--- src/rtl/mips_mem_arb.sv ---
// mips_mem_arb: single-port memory arbiter between fetch (IF) and data (DM) with DM priority and a starvation guard
module mips_mem_arb #(
  parameter int ADDR_W     = 32,
  parameter int DATA_W     = 32,
  parameter int STARVE_MAX = 4
) (
  input  logic                clk,
  input  logic                rst,
  input  logic                if_req,
  input  logic [ADDR_W-1:0]   if_addr,
  output logic [DATA_W-1:0]   if_rdata,
  output logic                if_done,
  output logic                if_stall,
  input  logic                dm_req,
  input  logic                dm_we,
  input  logic [ADDR_W-1:0]   dm_addr,
  input  logic [DATA_W-1:0]   dm_wdata,
  input  logic [DATA_W/8-1:0] dm_be,
  output logic [DATA_W-1:0]   dm_rdata,
  output logic                dm_done,
  output logic                dm_stall,
  output logic                mem_req,
  output logic                mem_we,
  output logic [ADDR_W-1:0]   mem_addr,
  output logic [DATA_W-1:0]   mem_wdata,
  output logic [DATA_W/8-1:0] mem_be,
  input  logic [DATA_W-1:0]   mem_rdata,
  input  logic                mem_ack,
  output logic                busy
);
  typedef enum logic [1:0] {IDLE, BUSY_IF, BUSY_DM} state_t;
  state_t state;
  logic [3:0] starve_cnt;
  logic if_el, dm_el, grant_if, grant_dm, starved;
  // a request raised in the same cycle as its own done is not a new request
  assign if_el    = if_req & ~if_done;
  assign dm_el    = dm_req & ~dm_done;
  assign starved  = starve_cnt == 4'(STARVE_MAX);
  assign grant_if = if_el & (~dm_el | starved);
  assign grant_dm = dm_el & ~grant_if;
  assign if_stall = if_req & ~if_done;
  assign dm_stall = dm_req & ~dm_done;
  always_ff @(posedge clk or posedge rst) begin
    if (rst) begin
      state      <= IDLE;
      starve_cnt <= '0;
      busy       <= 1'b0;
      mem_req    <= 1'b0;
      mem_we     <= 1'b0;
      mem_addr   <= '0;
      mem_wdata  <= '0;
      mem_be     <= '0;
      if_done    <= 1'b0;
      dm_done    <= 1'b0;
      if_rdata   <= '0;
      dm_rdata   <= '0;
    end else begin
      if_done <= 1'b0;
      dm_done <= 1'b0;
      if (state == IDLE) begin
        if (grant_if) begin
          state      <= BUSY_IF;
          busy       <= 1'b1;
          mem_req    <= 1'b1;
          mem_we     <= 1'b0;
          mem_addr   <= if_addr;
          mem_be     <= '1;
          starve_cnt <= '0;
        end else if (grant_dm) begin
          state      <= BUSY_DM;
          busy       <= 1'b1;
          mem_req    <= 1'b1;
          mem_we     <= dm_we;
          mem_addr   <= dm_addr;
          mem_wdata  <= dm_wdata;
          mem_be     <= dm_be;
          starve_cnt <= (if_el && !starved) ? starve_cnt + 4'd1 : starve_cnt;
        end
      end else if (mem_ack) begin
        state   <= IDLE;
        busy    <= 1'b0;
        mem_req <= 1'b0;
        if (state == BUSY_IF) begin
          if_rdata <= mem_rdata;
          if_done  <= 1'b1;
        end else begin
          dm_rdata <= mem_we ? dm_rdata : mem_rdata;
          dm_done  <= 1'b1;
        end
      end
    end
  end
endmodule

--- config.mk ---
export PLATFORM = asap7
export DESIGN_NAME = mips_mem_arb
export DESIGN_NICKNAME = d
export VERILOG_FILES = /design/src/rtl/mips_mem_arb.sv
export SDC_FILE = /design/constraint.sdc
export NUM_CORES = 1
export LEC_CHECK = 0
export BUFFER_PORTS_ARGS = -buffer_cell BUFx2_ASAP7_75t_R
export CAP_MARGIN = 5
export CORE_MARGIN = 1.2
export CORE_UTILIZATION = 45
export CORNER = TC
export CTS_CLUSTER_SIZE = 30
export DETAILED_ROUTE_END_ITERATION = 12
export GPL_TIMING_DRIVEN = 0
export HOLD_SLACK_MARGIN = 15.0
export PLACE_DENSITY = 0.73
export SLEW_MARGIN = 20
export SYNTH_ARGS = -nofsm -noshare
export SYNTH_HDL_FRONTEND = slang
export SYNTH_SLANG_ARGS = --single-unit
export TNS_END_PERCENT = 100
--- constraint.sdc ---
# times in ps, capacitances in fF
create_clock -name clk -period 800 [get_ports clk]
set_clock_uncertainty 10 [all_clocks]
set_input_delay 40 -clock clk [delete_from_list [all_inputs] [get_ports clk]]
set_output_delay 40 -clock clk [all_outputs]
set_load 0.5 [all_outputs]
==> impl_metrics.json, run 1 <==
{
  "power_frac_clock_pct": 16.2,
  "synth_commonest_cells": "INVx1, DFFASRHQNx1, NAND2x1",
  "antenna_left": 0,
  "globalRouteOverflowTotal": 0,
  "netSwitchingPower_uw": 414,
  "dpl.hpwl_mm": 1.98,
  "syn_inst": 730,
  "cts_setup_buffers": 0,
  "fmax_ghz": 2.75,
  "synth.distinct_cells": 26,
  "dr.pass1.iters": 4,
  "synth_area_um2": 102,
  "grt_pass1_wl_mm": 4.46,
  "cp-start-kind": "flop",
  "period_needed_ps": 364,
  "place.gp.congestion": 0.542,
  "dp_cells": 1260,
  "combinationalPowerShare_pct": 48.3,
  "hold_violations": 0,
  "boundaryPins": 277,
  "synth_top_area_share_pct": 52.7,
  "vias": 9856,
  "power_density_mw_per_mm2": 7600,
  "synth_most_common_cell": "INVx1",
  "cts_buffers": 17,
  "synth-async-reset-ratio_pct": 100,
  "p_leak_nw": 122,
  "clk_latency_ps": 83,
  "die_area_um2": 305,
  "fin_crit_sh_pct": 45.4,
  "finalPower_mw": 1.23,
  "p_sw_share_pct": 33.7,
  "drtIter0Drc": 151,
  "finalSetupViolations": 0,
  "grt_max_degree": 49,
  "ys_warn_count": 1,
  "cts_htree_levels": 4,
  "io_buffers": 276,
  "worst-slew-pin-transition_ps": 149,
  "p_seq_share_pct": 35.5,
  "maxSlewHeadroom_pct": 53.4,
  "drc": 0,
  "synth_area_leaders": "DFFASRHQNx1, INVx1, OA211x2, OA21x2, NAND2x1",
  "track_usage_pct": 11.3,
  "routedWlPerCell_um": 1.85,
  "utilization_pct": 72.6,
  "slew_viol_final": 0,
  "clkSinkCount": 142,
  "yosysSeqAreaShare_pct": 52.7,
  "fin_cells": 1620,
  "nets": 1635,
  "cap_violations": 0,
  "cts_tree": "built",
  "synth_ff_type": "DFFASRHQNx1",
  "crit_required_ps": 750,
  "clk_pin_slew_ps": 16,
  "syn2layout_area_growth_pct": 58.5,
  "start_util_pct": 45.8,
  "grt_pass1_vias": 9103,
  "status": "completed",
  "path_max_fanout": 10,
  "multi_input_area_um2": 36.6,
  "core.rowCount": 55,
  "die_w_um": 17.5,
  "ir_worst_vdd_mv": 2.56,
  "fin_setup_tns_ps": 0,
  "critPathKind": "reg2out",
  "cp-end-kind": "primary output",
  "coreArea_um2": 223,
  "regArea_um2": 53.8,
  "hold_path.class": "in2reg",
  "fill_cells": 1099,
  "p_int_uw": 815,
  "dieHeight_um": 17.5,
  "synth_area_per_cell_um2": 0.140,
  "viasPerCell": 6.08,
  "insertedDiodeCount": 0,
  "rsz0062_at_grt": "false",
  "yosysTopAreaCell": "DFFASRHQNx1",
  "cts_buffer_depth": 2,
  "root_buffer": "BUFx4",
  "critPathArrivalTime_ps": 314,
  "drt_wl_total_mm": 2.99,
  "ys_ff_latch": 142,
  "post_route_cells_drive_above_1_share_pct": 59.1
}
==> per-layer routing <==
metal	wire (um)	GRT usage (%)	vias up
M2	971	24.4	5195
M5	119	3.66	0
M3	1470	22.7	836
M4	429	4.84	135
M1	-	-	3690
M7	0	0	-
M6	0	0	0
==> sequential cells by signal, summed over array words and instances, names as in the netlist <==
signal      cells
dm_rdata       32
if_rdata       32
mem_addr       32
mem_wdata      32
mem_be          4
starve_cnt      4
state           2
busy            1
dm_done         1
if_done         1
mem_we          1
==> final cells by class <==
cell class / count / share of cell area, %
inverter: 177 / 4.82
clock buffer: 22 / 2.51
sequential: 142 / 33.2
tie: 142 / 3.84
tap: 110 / 1.98
timing repair buffer: 607 / 27.9
multi-input combinational: 361 / 22.6
buffer: 49 / 2.40
clock inverter: 10 / 0.720
==> through the flow <==
step,hold WS [ps],instance area [um2],setup slack [ps]
2_1_floorplan,24.7,108,366
3_3_place_gp,47.0,132,236
3_5_place_dp,47.4,133,470
4_1_cts,-5.00,157,433
5_1_grt,14.9,162,421
6_report,17.8,162,436
==> final timing paths <==
kind	start	end	slack, ps	cells after the start
setup / recovery	if_done	if_stall	436	5
hold / removal	dm_wdata[4]	mem_wdata[4]	18	6
setup reg to reg	if_done	mem_be[3]	455	7
min in group asynchronous	rst	dm_rdata[27]	23	6
max in group asynchronous	rst	mem_addr[26]	667	7
hold reg to reg	mem_wdata[19]	mem_wdata[19]	47	1
==> kinds of logic (layout without fill, tap and decap cells) <==
family	after synthesis	count (layout)	share of synthesized area (%)
buf+inv	226	865	11.4
simple gates	182	182	16.2
compound gates	178	178	19.5
flops	142	142	52.7
other cells	1	142	0.0428
xor+xnor	1	1	0.157
==> critical path, cell delays in order (launching register included) <==
cell and delay, ps:
DFFASRHQNx1 77, NAND2x2 37, BUFx2 43, BUFx2 39, INVx1 12, BUFx2 19
==> power by group through the flow <==
stage                     clock network [mW]  logic [mW]  registers, mW
after floorplan                            0       0.339          0.432
after global placement                     0       0.498          0.441
after detailed placement                   0       0.505          0.438
after CTS                              0.201       0.574          0.435
after global routing                   0.207       0.627          0.442
final                                  0.199       0.594          0.436
==> timing repair <==
action                     4_1_cts  5_1_grt
resized for setup                0        0
hold buffers                   259       69
hold endpoints to repair       233       42
setup endpoints to repair        0        0
==> cells in the final DEF (no fill, tap or decap), types with 2 or more instances in the layout <==
cell type,instances
AND2x2,2
AND3x1,2
AND4x1,2
AO21x1,6
AOI21x1,33
AOI22x1,4
BUFx10,17
BUFx16f,2
BUFx2,649
BUFx3,2
BUFx6f,4
BUFx8,2
DFFASRHQNx1,142
INVx1,175
INVx4,6
INVx6,2
NAND2x1,67
NAND2x2,2
NOR2x1,6
OA211x2,65
OA21x2,65
OAI21x1,2
OR2x2,66
OR3x1,2
OR4x1,33
TIEHIx1,142
Note: power is estimated with default switching activity, not from simulation.
==> run 2, diff against run 1 <==
--- a/config.mk
+++ b/config.mk
@@ -5,6 +5,7 @@
 export SDC_FILE = /design/constraint.sdc
 export NUM_CORES = 1
 export LEC_CHECK = 0
+export ABC_AREA = 1
 export BUFFER_PORTS_ARGS = -buffer_cell BUFx2_ASAP7_75t_R
 export CAP_MARGIN = 5
 export CORE_MARGIN = 1.2
@@ -14,7 +15,7 @@
 export DETAILED_ROUTE_END_ITERATION = 12
 export GPL_TIMING_DRIVEN = 0
 export HOLD_SLACK_MARGIN = 15.0
-export PLACE_DENSITY = 0.73
+export PLACE_DENSITY = 0.76
 export SLEW_MARGIN = 20
 export SYNTH_ARGS = -nofsm -noshare
 export SYNTH_HDL_FRONTEND = slang
==> constraint.sdc (replaced) <==
# times in ps, capacitances in fF
create_clock -name clk -period 300 [get_ports clk]
set_clock_uncertainty 10 [all_clocks]
set_input_delay 15 -clock clk [delete_from_list [all_inputs] [get_ports clk]]
set_output_delay 15 -clock clk [all_outputs]
set_load 0.5 [all_outputs]
==> run 2 against run 1 <==
  * The flow now finishes with violations (hold timing)
  * Clock power rose to 2.8 times the previous value
  * Core utilization rose by 8.6 points
  * Largest power group unchanged
  * Critical path depth rose by 2
==> impl_metrics.json, run 2 <==
{
  "grt_pass1_vias": 8900,
  "rsz0062_at_grt": "true",
  "synth_comb_area_leader": "compound AO/OA/AOI/OAI gates",
  "synth_area_um2": 102,
  "clk_pin_slew_ps": 18,
  "maxSlewHeadroom_pct": 35.0,
  "synth_commonest_cells": "INVx1, DFFASRHQNx1, AO21x1",
  "fmax_ghz": 3.41,
  "combinationalPowerShare_pct": 49.6,
  "netSwitchingPower_mw": 1.29,
  "boundaryPins": 277,
  "synth_ff_type": "DFFASRHQNx1",
  "die_w_um": 17.4,
  "grt_pass1_wl_mm": 4.44,
  "fin_area_um2": 180,
  "ys_ff_latch": 142,
  "cts_tree": "built",
  "dr.pass1.iters": 4,
  "syn_inst": 730,
  "status": "complete, but fails checks",
  "slowest_stage": "DFFASRHQNx1",
  "hold_slack_ps": -21.4,
  "root_buffer": "BUFx4",
  "cp-start-kind": "flop",
  "yosysSeqAreaShare_pct": 52.9,
  "fill_cells": 824,
  "finalSetupViolations": 0,
  "syn2layout_area_growth_pct": 77.5,
  "power_density_mw_per_mm2": 18600,
  "post_route_cells_drive_above_1_share_pct": 55.1,
  "fin_crit_sh_pct": 97.7,
  "multi_input_area_um2": 36.2,
  "track_usage_pct": 11.4,
  "cts_buffer_depth": 2,
  "io_buffers": 276,
  "utilization_pct": 81.2,
  "antenna_left": 0,
  "drtIter0Drc": 161,
  "p_sw_share_pct": 38.4,
  "synth_area_per_cell_um2": 0.139,
  "die_area_um2": 304,
  "drt_wl_total_mm": 3.67,
  "cts_htree_levels": 4,
  "slew_viol_final": 0,
  "vias": 10944,
  "clk_latency_ps": 83,
  "cp-end-kind": "flop",
  "hold_path.class": "in2reg",
  "globalRouteOverflowTotal": 0,
  "cp_cell_sequence": "NAND2x2 > AO21x1 > BUFx3 > BUFx3 > BUFx2 > OAI21x1 > OAI21x1",
  "cts_buffers": 17,
  "placed_area_um2": 132,
  "p_int_mw": 2.07,
  "crit_required_ps": 354,
  "final_cell_mix": "BUFx2, INVx1, DFFASRHQNx1, TIEHIx1, AO21x1",
  "place.gp.congestion": 0.564,
  "synth_most_common_cell": "INVx1",
  "hold_violations": 28,
  "yosys.area_share.simple_pct": 13.2,
  "synth_top_area_share_pct": 52.9,
  "synthAdderAreaFrac_pct": 0,
  "ys_warn_count": 1,
  "dieHeight_um": 17.4,
  "critPathArrivalTime_ps": 347,
  "dpl.hpwl_mm": 1.91,
  "grt_max_degree": 52,
  "power_frac_clock_pct": 16.5,
  "critPathKind": "reg2reg",
  "core.rowCount": 55,
  "yosysTopAreaCell": "DFFASRHQNx1",
  "synth_area_leaders": "DFFASRHQNx1, OAI21x1, INVx1, AOI21x1, AO21x1",
  "period_needed_ps": 293,
  "viasPerCell": 5.86,
  "p_seq_share_pct": 33.9,
  "violations": "hold timing",
  "worst-slew-pin-transition_ps": 208,
  "nets": 1881,
  "path_max_fanout": 10,
  "p_leak_nw": 129,
  "coreArea_um2": 222,
  "insertedDiodeCount": 0,
  "cpPeakStageDelay_ps": 74,
  "synth.distinct_cells": 18,
  "ir_worst_vdd_mv": 7.40,
  "synth-async-reset-ratio_pct": 100,
  "start_util_pct": 45.8,
  "cap_violations": 0,
  "regArea_um2": 53.8,
  "routedWlPerCell_um": 1.97,
  "synth_compound_area_share_pct": 22.3,
  "drc": 0,
  "clkSinkCount": 142,
  "synth_xor_area_share_pct": 0,
  "mostFrequentLayoutCell": "BUFx2"
}
## run 2: cell types whose count changed in the layout (fill, tap and decap cells not counted), moves of 26 or more
cell     change
AO21x1      +64
OAI21x1     +67
OR4x1       -33
NAND2x1     -26
OA21x2      -65
AOI21x1     +35
OR2x2       -66
NOR2x1      +61
OA211x2     -65
AND2x2      +34
BUFx2      +224
## run 2: what timing repair did
item	in CTS	in global routing
setup endpoints to repair	30	33
gates resized for setup	0	5
pin swaps	1	0
hold buffers	259	313
setup buffers	1	2
endpoints found under the hold margin	233	112
## run 2: path summary, 6_finish.rpt
path / start / end / slack [ps] / depth (start not counted)
worst max register to register: state[1] / mem_wdata[11] / 7 / 7
max in group asynchronous: rst / mem_addr[8] / 146 / 8
worst min-delay path: dm_addr[4] / mem_addr[4] / -21 / 5
worst min register to register: mem_wdata[25] / mem_wdata[25] / 55 / 3
worst max-delay path: state[1] / mem_wdata[11] / 7 / 7
min in group asynchronous: rst / if_rdata[21] / 33 / 8
## run 2: area by class of cell
class / instances / area share, %
repair buffers: 853 / 34.9
inverters: 184 / 4.52
flip-flops and latches: 142 / 29.8
clock buffers: 19 / 2.06
clock inverters: 13 / 1.41
plain buffers: 40 / 2.03
tie cells: 142 / 3.44
multi-input cells: 363 / 20.0
well taps: 110 / 1.78
## run 2: critical path: cells and delay by family (launching register included)
kind	cells	cell delay [ps]
and+or+nand+nor	1	28
buffers and inverters	3	103
AOI/OAI and AO/OA	3	53
DFF	1	74
## run 2: logic make-up (layout without fill, tap and decap cells)
| family | after synthesis | after routing |
|---|---|---|
| AO/OA/AOI/OAI | 211 | 211 |
| buffers and inverters | 224 | 1109 |
| other | 1 | 142 |
| flip-flops | 142 | 142 |
| AND/OR/NAND/NOR | 152 | 152 |
## run 2: stage by stage
step	TNS [ps]	hold WS [ps]	setup WS (ps)	cells	power, mW
2_1_floorplan	0	8.98	29.2	871	2.11
3_3_place_gp	-15.6	26.8	-1.94	1257	2.56
3_5_place_dp	-165	27.0	-7.03	1259	2.59
4_1_cts	0	-58.9	6.16	1551	3.21
5_1_grt	-5.79	-24.3	-3.34	1866	3.48
6_report	0	-21.4	6.94	1866	3.36
## run 2: routing by layer
metal / wire [um] / part of all wire (%) / up-vias / track usage, %
M7: 8 / 0.22 / - / 0
M6: 0 / 0 / 4 / 0
M5: 223 / 6.1 / 4 / 4.46
M4: 386 / 11 / 234 / 4.38
M3: 2050 / 56 / 934 / 24.6
M2: 1010 / 27 / 5688 / 22.4
M1: - / - / 4080 / -
## run 2: power by group through the flow
stage | registers, mW | clock network, mW | logic, mW
finish | 1.14 | 0.554 | 1.67
global route | 1.15 | 0.573 | 1.75
CTS | 1.13 | 0.556 | 1.53
detailed placement | 1.14 | 0 | 1.45
global placement | 1.14 | 0 | 1.43
floorplan | 1.12 | 0 | 0.992
==> run 3, diff against run 2 <==
--- a/config.mk
+++ b/config.mk
@@ -9,13 +9,13 @@
 export BUFFER_PORTS_ARGS = -buffer_cell BUFx2_ASAP7_75t_R
 export CAP_MARGIN = 5
 export CORE_MARGIN = 1.2
-export CORE_UTILIZATION = 45
+export CORE_UTILIZATION = 43
 export CORNER = TC
 export CTS_CLUSTER_SIZE = 30
 export DETAILED_ROUTE_END_ITERATION = 12
 export GPL_TIMING_DRIVEN = 0
 export HOLD_SLACK_MARGIN = 15.0
-export PLACE_DENSITY = 0.76
+export PLACE_DENSITY = 0.71
 export SLEW_MARGIN = 20
 export SYNTH_ARGS = -nofsm -noshare
 export SYNTH_HDL_FRONTEND = slang
==> constraint.sdc (replaced) <==
# times in ps, capacitances in fF
create_clock -name clk -period 371 [get_ports clk]
set_clock_uncertainty 10 [all_clocks]
set_input_delay 18.55 -clock clk [delete_from_list [all_inputs] [get_ports clk]]
set_output_delay 18.55 -clock clk [all_outputs]
set_load 0.5 [all_outputs]
==> run 3 against run 2 <==
  * The flow still finishes with violations (hold timing)
  * Maximum frequency shrank 15%
  * Worst setup slack improved by 19 ps
  * Final cell count barely moved
  * Power fell by 13%
  * Die area rose by 4.0%
  * Worst hold slack worse by 29 ps
  * Clock power shrank 19%
  * Routed wire length shrank 7.4%
  * Core utilization fell by 3.4 points
  * Flip-flop and latch count is the same
  * Critical path type unchanged
==> impl_metrics.json, run 3 (same netlist as run 2, synthesis figures left out) <==
{
  "status": "complete, but fails checks",
  "violations": "hold timing",
  "vias": 10688,
  "boundaryPins": 277,
  "ir_worst_vdd_mv": 6.58,
  "track_usage_pct": 10.5,
  "cts_buffer_depth": 2,
  "insertedDiodeCount": 0,
  "grt_pass1_wl_mm": 4.31,
  "place.gp.congestion": 0.553,
  "finalPower_mw": 2.93,
  "drt_wl_total_mm": 3.40,
  "mostFrequentLayoutCell": "BUFx2",
  "clk_pin_slew_ps": 17,
  "path_max_fanout": 10,
  "cp_cell_sequence": "NAND2x2 > AO21x1 > BUFx3 > BUFx3 > BUFx2 > AOI21x1 > BUFx2 > AOI21x1 > BUFx2 > BUFx2",
  "crit_required_ps": 426,
  "fin_crit_sh_pct": 92.9,
  "slowest_stage": "DFFASRHQNx1",
  "hold_path.class": "in2reg",
  "period_needed_ps": 345,
  "maxSlewHeadroom_pct": 31.7,
  "finalSetupViolations": 0,
  "die_w_um": 17.8,
  "cp-end-kind": "flop",
  "grt_max_degree": 55,
  "cp_common_cell": "BUFx2",
  "slew_viol_final": 0,
  "dr.pass1.iters": 4,
  "grt_pass1_vias": 8695,
  "fmax_ghz": 2.90,
  "path_buf_inv": 6,
  "coreArea_um2": 231,
  "fin_setup_tns_ps": 0,
  "cp_top_family": "buffers and inverters",
  "root_buffer": "BUFx4",
  "cts_htree_levels": 4,
  "start_util_pct": 44.0,
  "hold_slack_ps": -50.5,
  "cts_setup_buffers": 0,
  "viasPerCell": 5.72,
  "power_density_mw_per_mm2": 16300,
  "clk_latency_ps": 83,
  "dieHeight_um": 17.8,
  "cp-start-kind": "flop",
  "p_leak_nw": 129,
  "cts_buffers": 17,
  "core.rowCount": 56,
  "io_buffers": 276,
  "drc": 0,
  "nets": 1880,
  "syn2layout_area_growth_pct": 76.9,
  "die_area_um2": 316,
  "drtIter0Drc": 175,
  "cpPeakStageDelay_ps": 74,
  "clkSinkCount": 142,
  "postCtsHoldBufs": 260,
  "post_cts_resize_count": 0,
  "critPathKind": "reg2reg",
  "post_route_cells_drive_above_1_share_pct": 55.0,
  "dpl.hpwl_mm": 1.89,
  "cts_tree": "built",
  "antenna_left": 0,
  "globalRouteOverflowTotal": 0,
  "hold_violations": 16,
  "routedWlPerCell_um": 1.82,
  "cap_violations": 0,
  "critPathArrivalTime_ps": 399,
  "final_cell_mix": "BUFx2, INVx1, DFFASRHQNx1, TIEHIx1, AO21x1",
  "rsz0062_at_grt": "false",
  "worst-slew-pin-transition_ps": 219
}
## run 3: changes by cell type in the layout (fill, tap and decap cells not counted), sizes merged
cell and change:
CKINVDC -2, INV +2, BUF -1
## run 3: where the power goes
| group | total (mW) | internal, mW | switching, mW |
|---|---|---|---|
| combinational | 1.56 | 0.839 | 0.723 |
| sequential | 0.920 | 0.777 | 0.144 |
| clock | 0.448 | 0.233 | 0.215 |
| total | 2.93 | 1.85 | 1.08 |
## run 3: worst paths after layout
path	start	endpoint	slack, ps	cells past startpoint
worst max-delay path	state[1]	mem_addr[3]	26	10
worst min-delay path	dm_addr[18]	mem_addr[18]	-50	3
worst max register to register	state[1]	mem_addr[3]	26	10
worst min register to register	mem_addr[22]	mem_addr[22]	61	2
max in group asynchronous	rst	mem_wdata[29]	222	7
min in group asynchronous	rst	mem_addr[23]	23	7
## run 3: through the flow
step / util [%] / area (um2) / instances / hold WS (ps) / setup WS (ps)
2_1_floorplan: - / 108 / 871 / 12.5 / 100
3_3_place_gp: 56.8 / 131 / 1259 / 30.3 / 67.0
3_5_place_dp: 57.2 / 132 / 1261 / 30.6 / 67.3
4_1_cts: 67.9 / 157 / 1553 / -55.5 / 48.8
5_1_grt: 77.8 / 180 / 1867 / -54.3 / 17.0
6_report: 77.8 / 180 / 1867 / -50.5 / 26.4
## run 3: tightest hold or removal path, delay by kind of cell
kind	cells	cell delay (ps)
compound gates	1	11
buf+inv	1	16
simple gates	1	13
## run 3: metal layers
metal  wire [um]  track usage (%)  part of all wire, %  vias up
M7             0                0                    0        -
M6             0                0                    0        0
M5           199             5.53                  5.9        0
M4           349             4.24                   10      200
M3          1830             21.5                   54      787
M2          1020             20.7                   30     5623
M1             -                -                    -     4078
## run 3: area by class of cell
cell class,instances,area (um2)
Clock inverter,13,2.11
Timing Repair Buffer,852,62.8
Tie cell,142,6.21
Sequential cell,142,53.8
Buffer,40,3.60
Fill cell,965,51.2
Clock buffer,19,3.75
Inverter,184,8.16
Multi-Input combinational cell,363,36.1
Tap cell,112,3.27
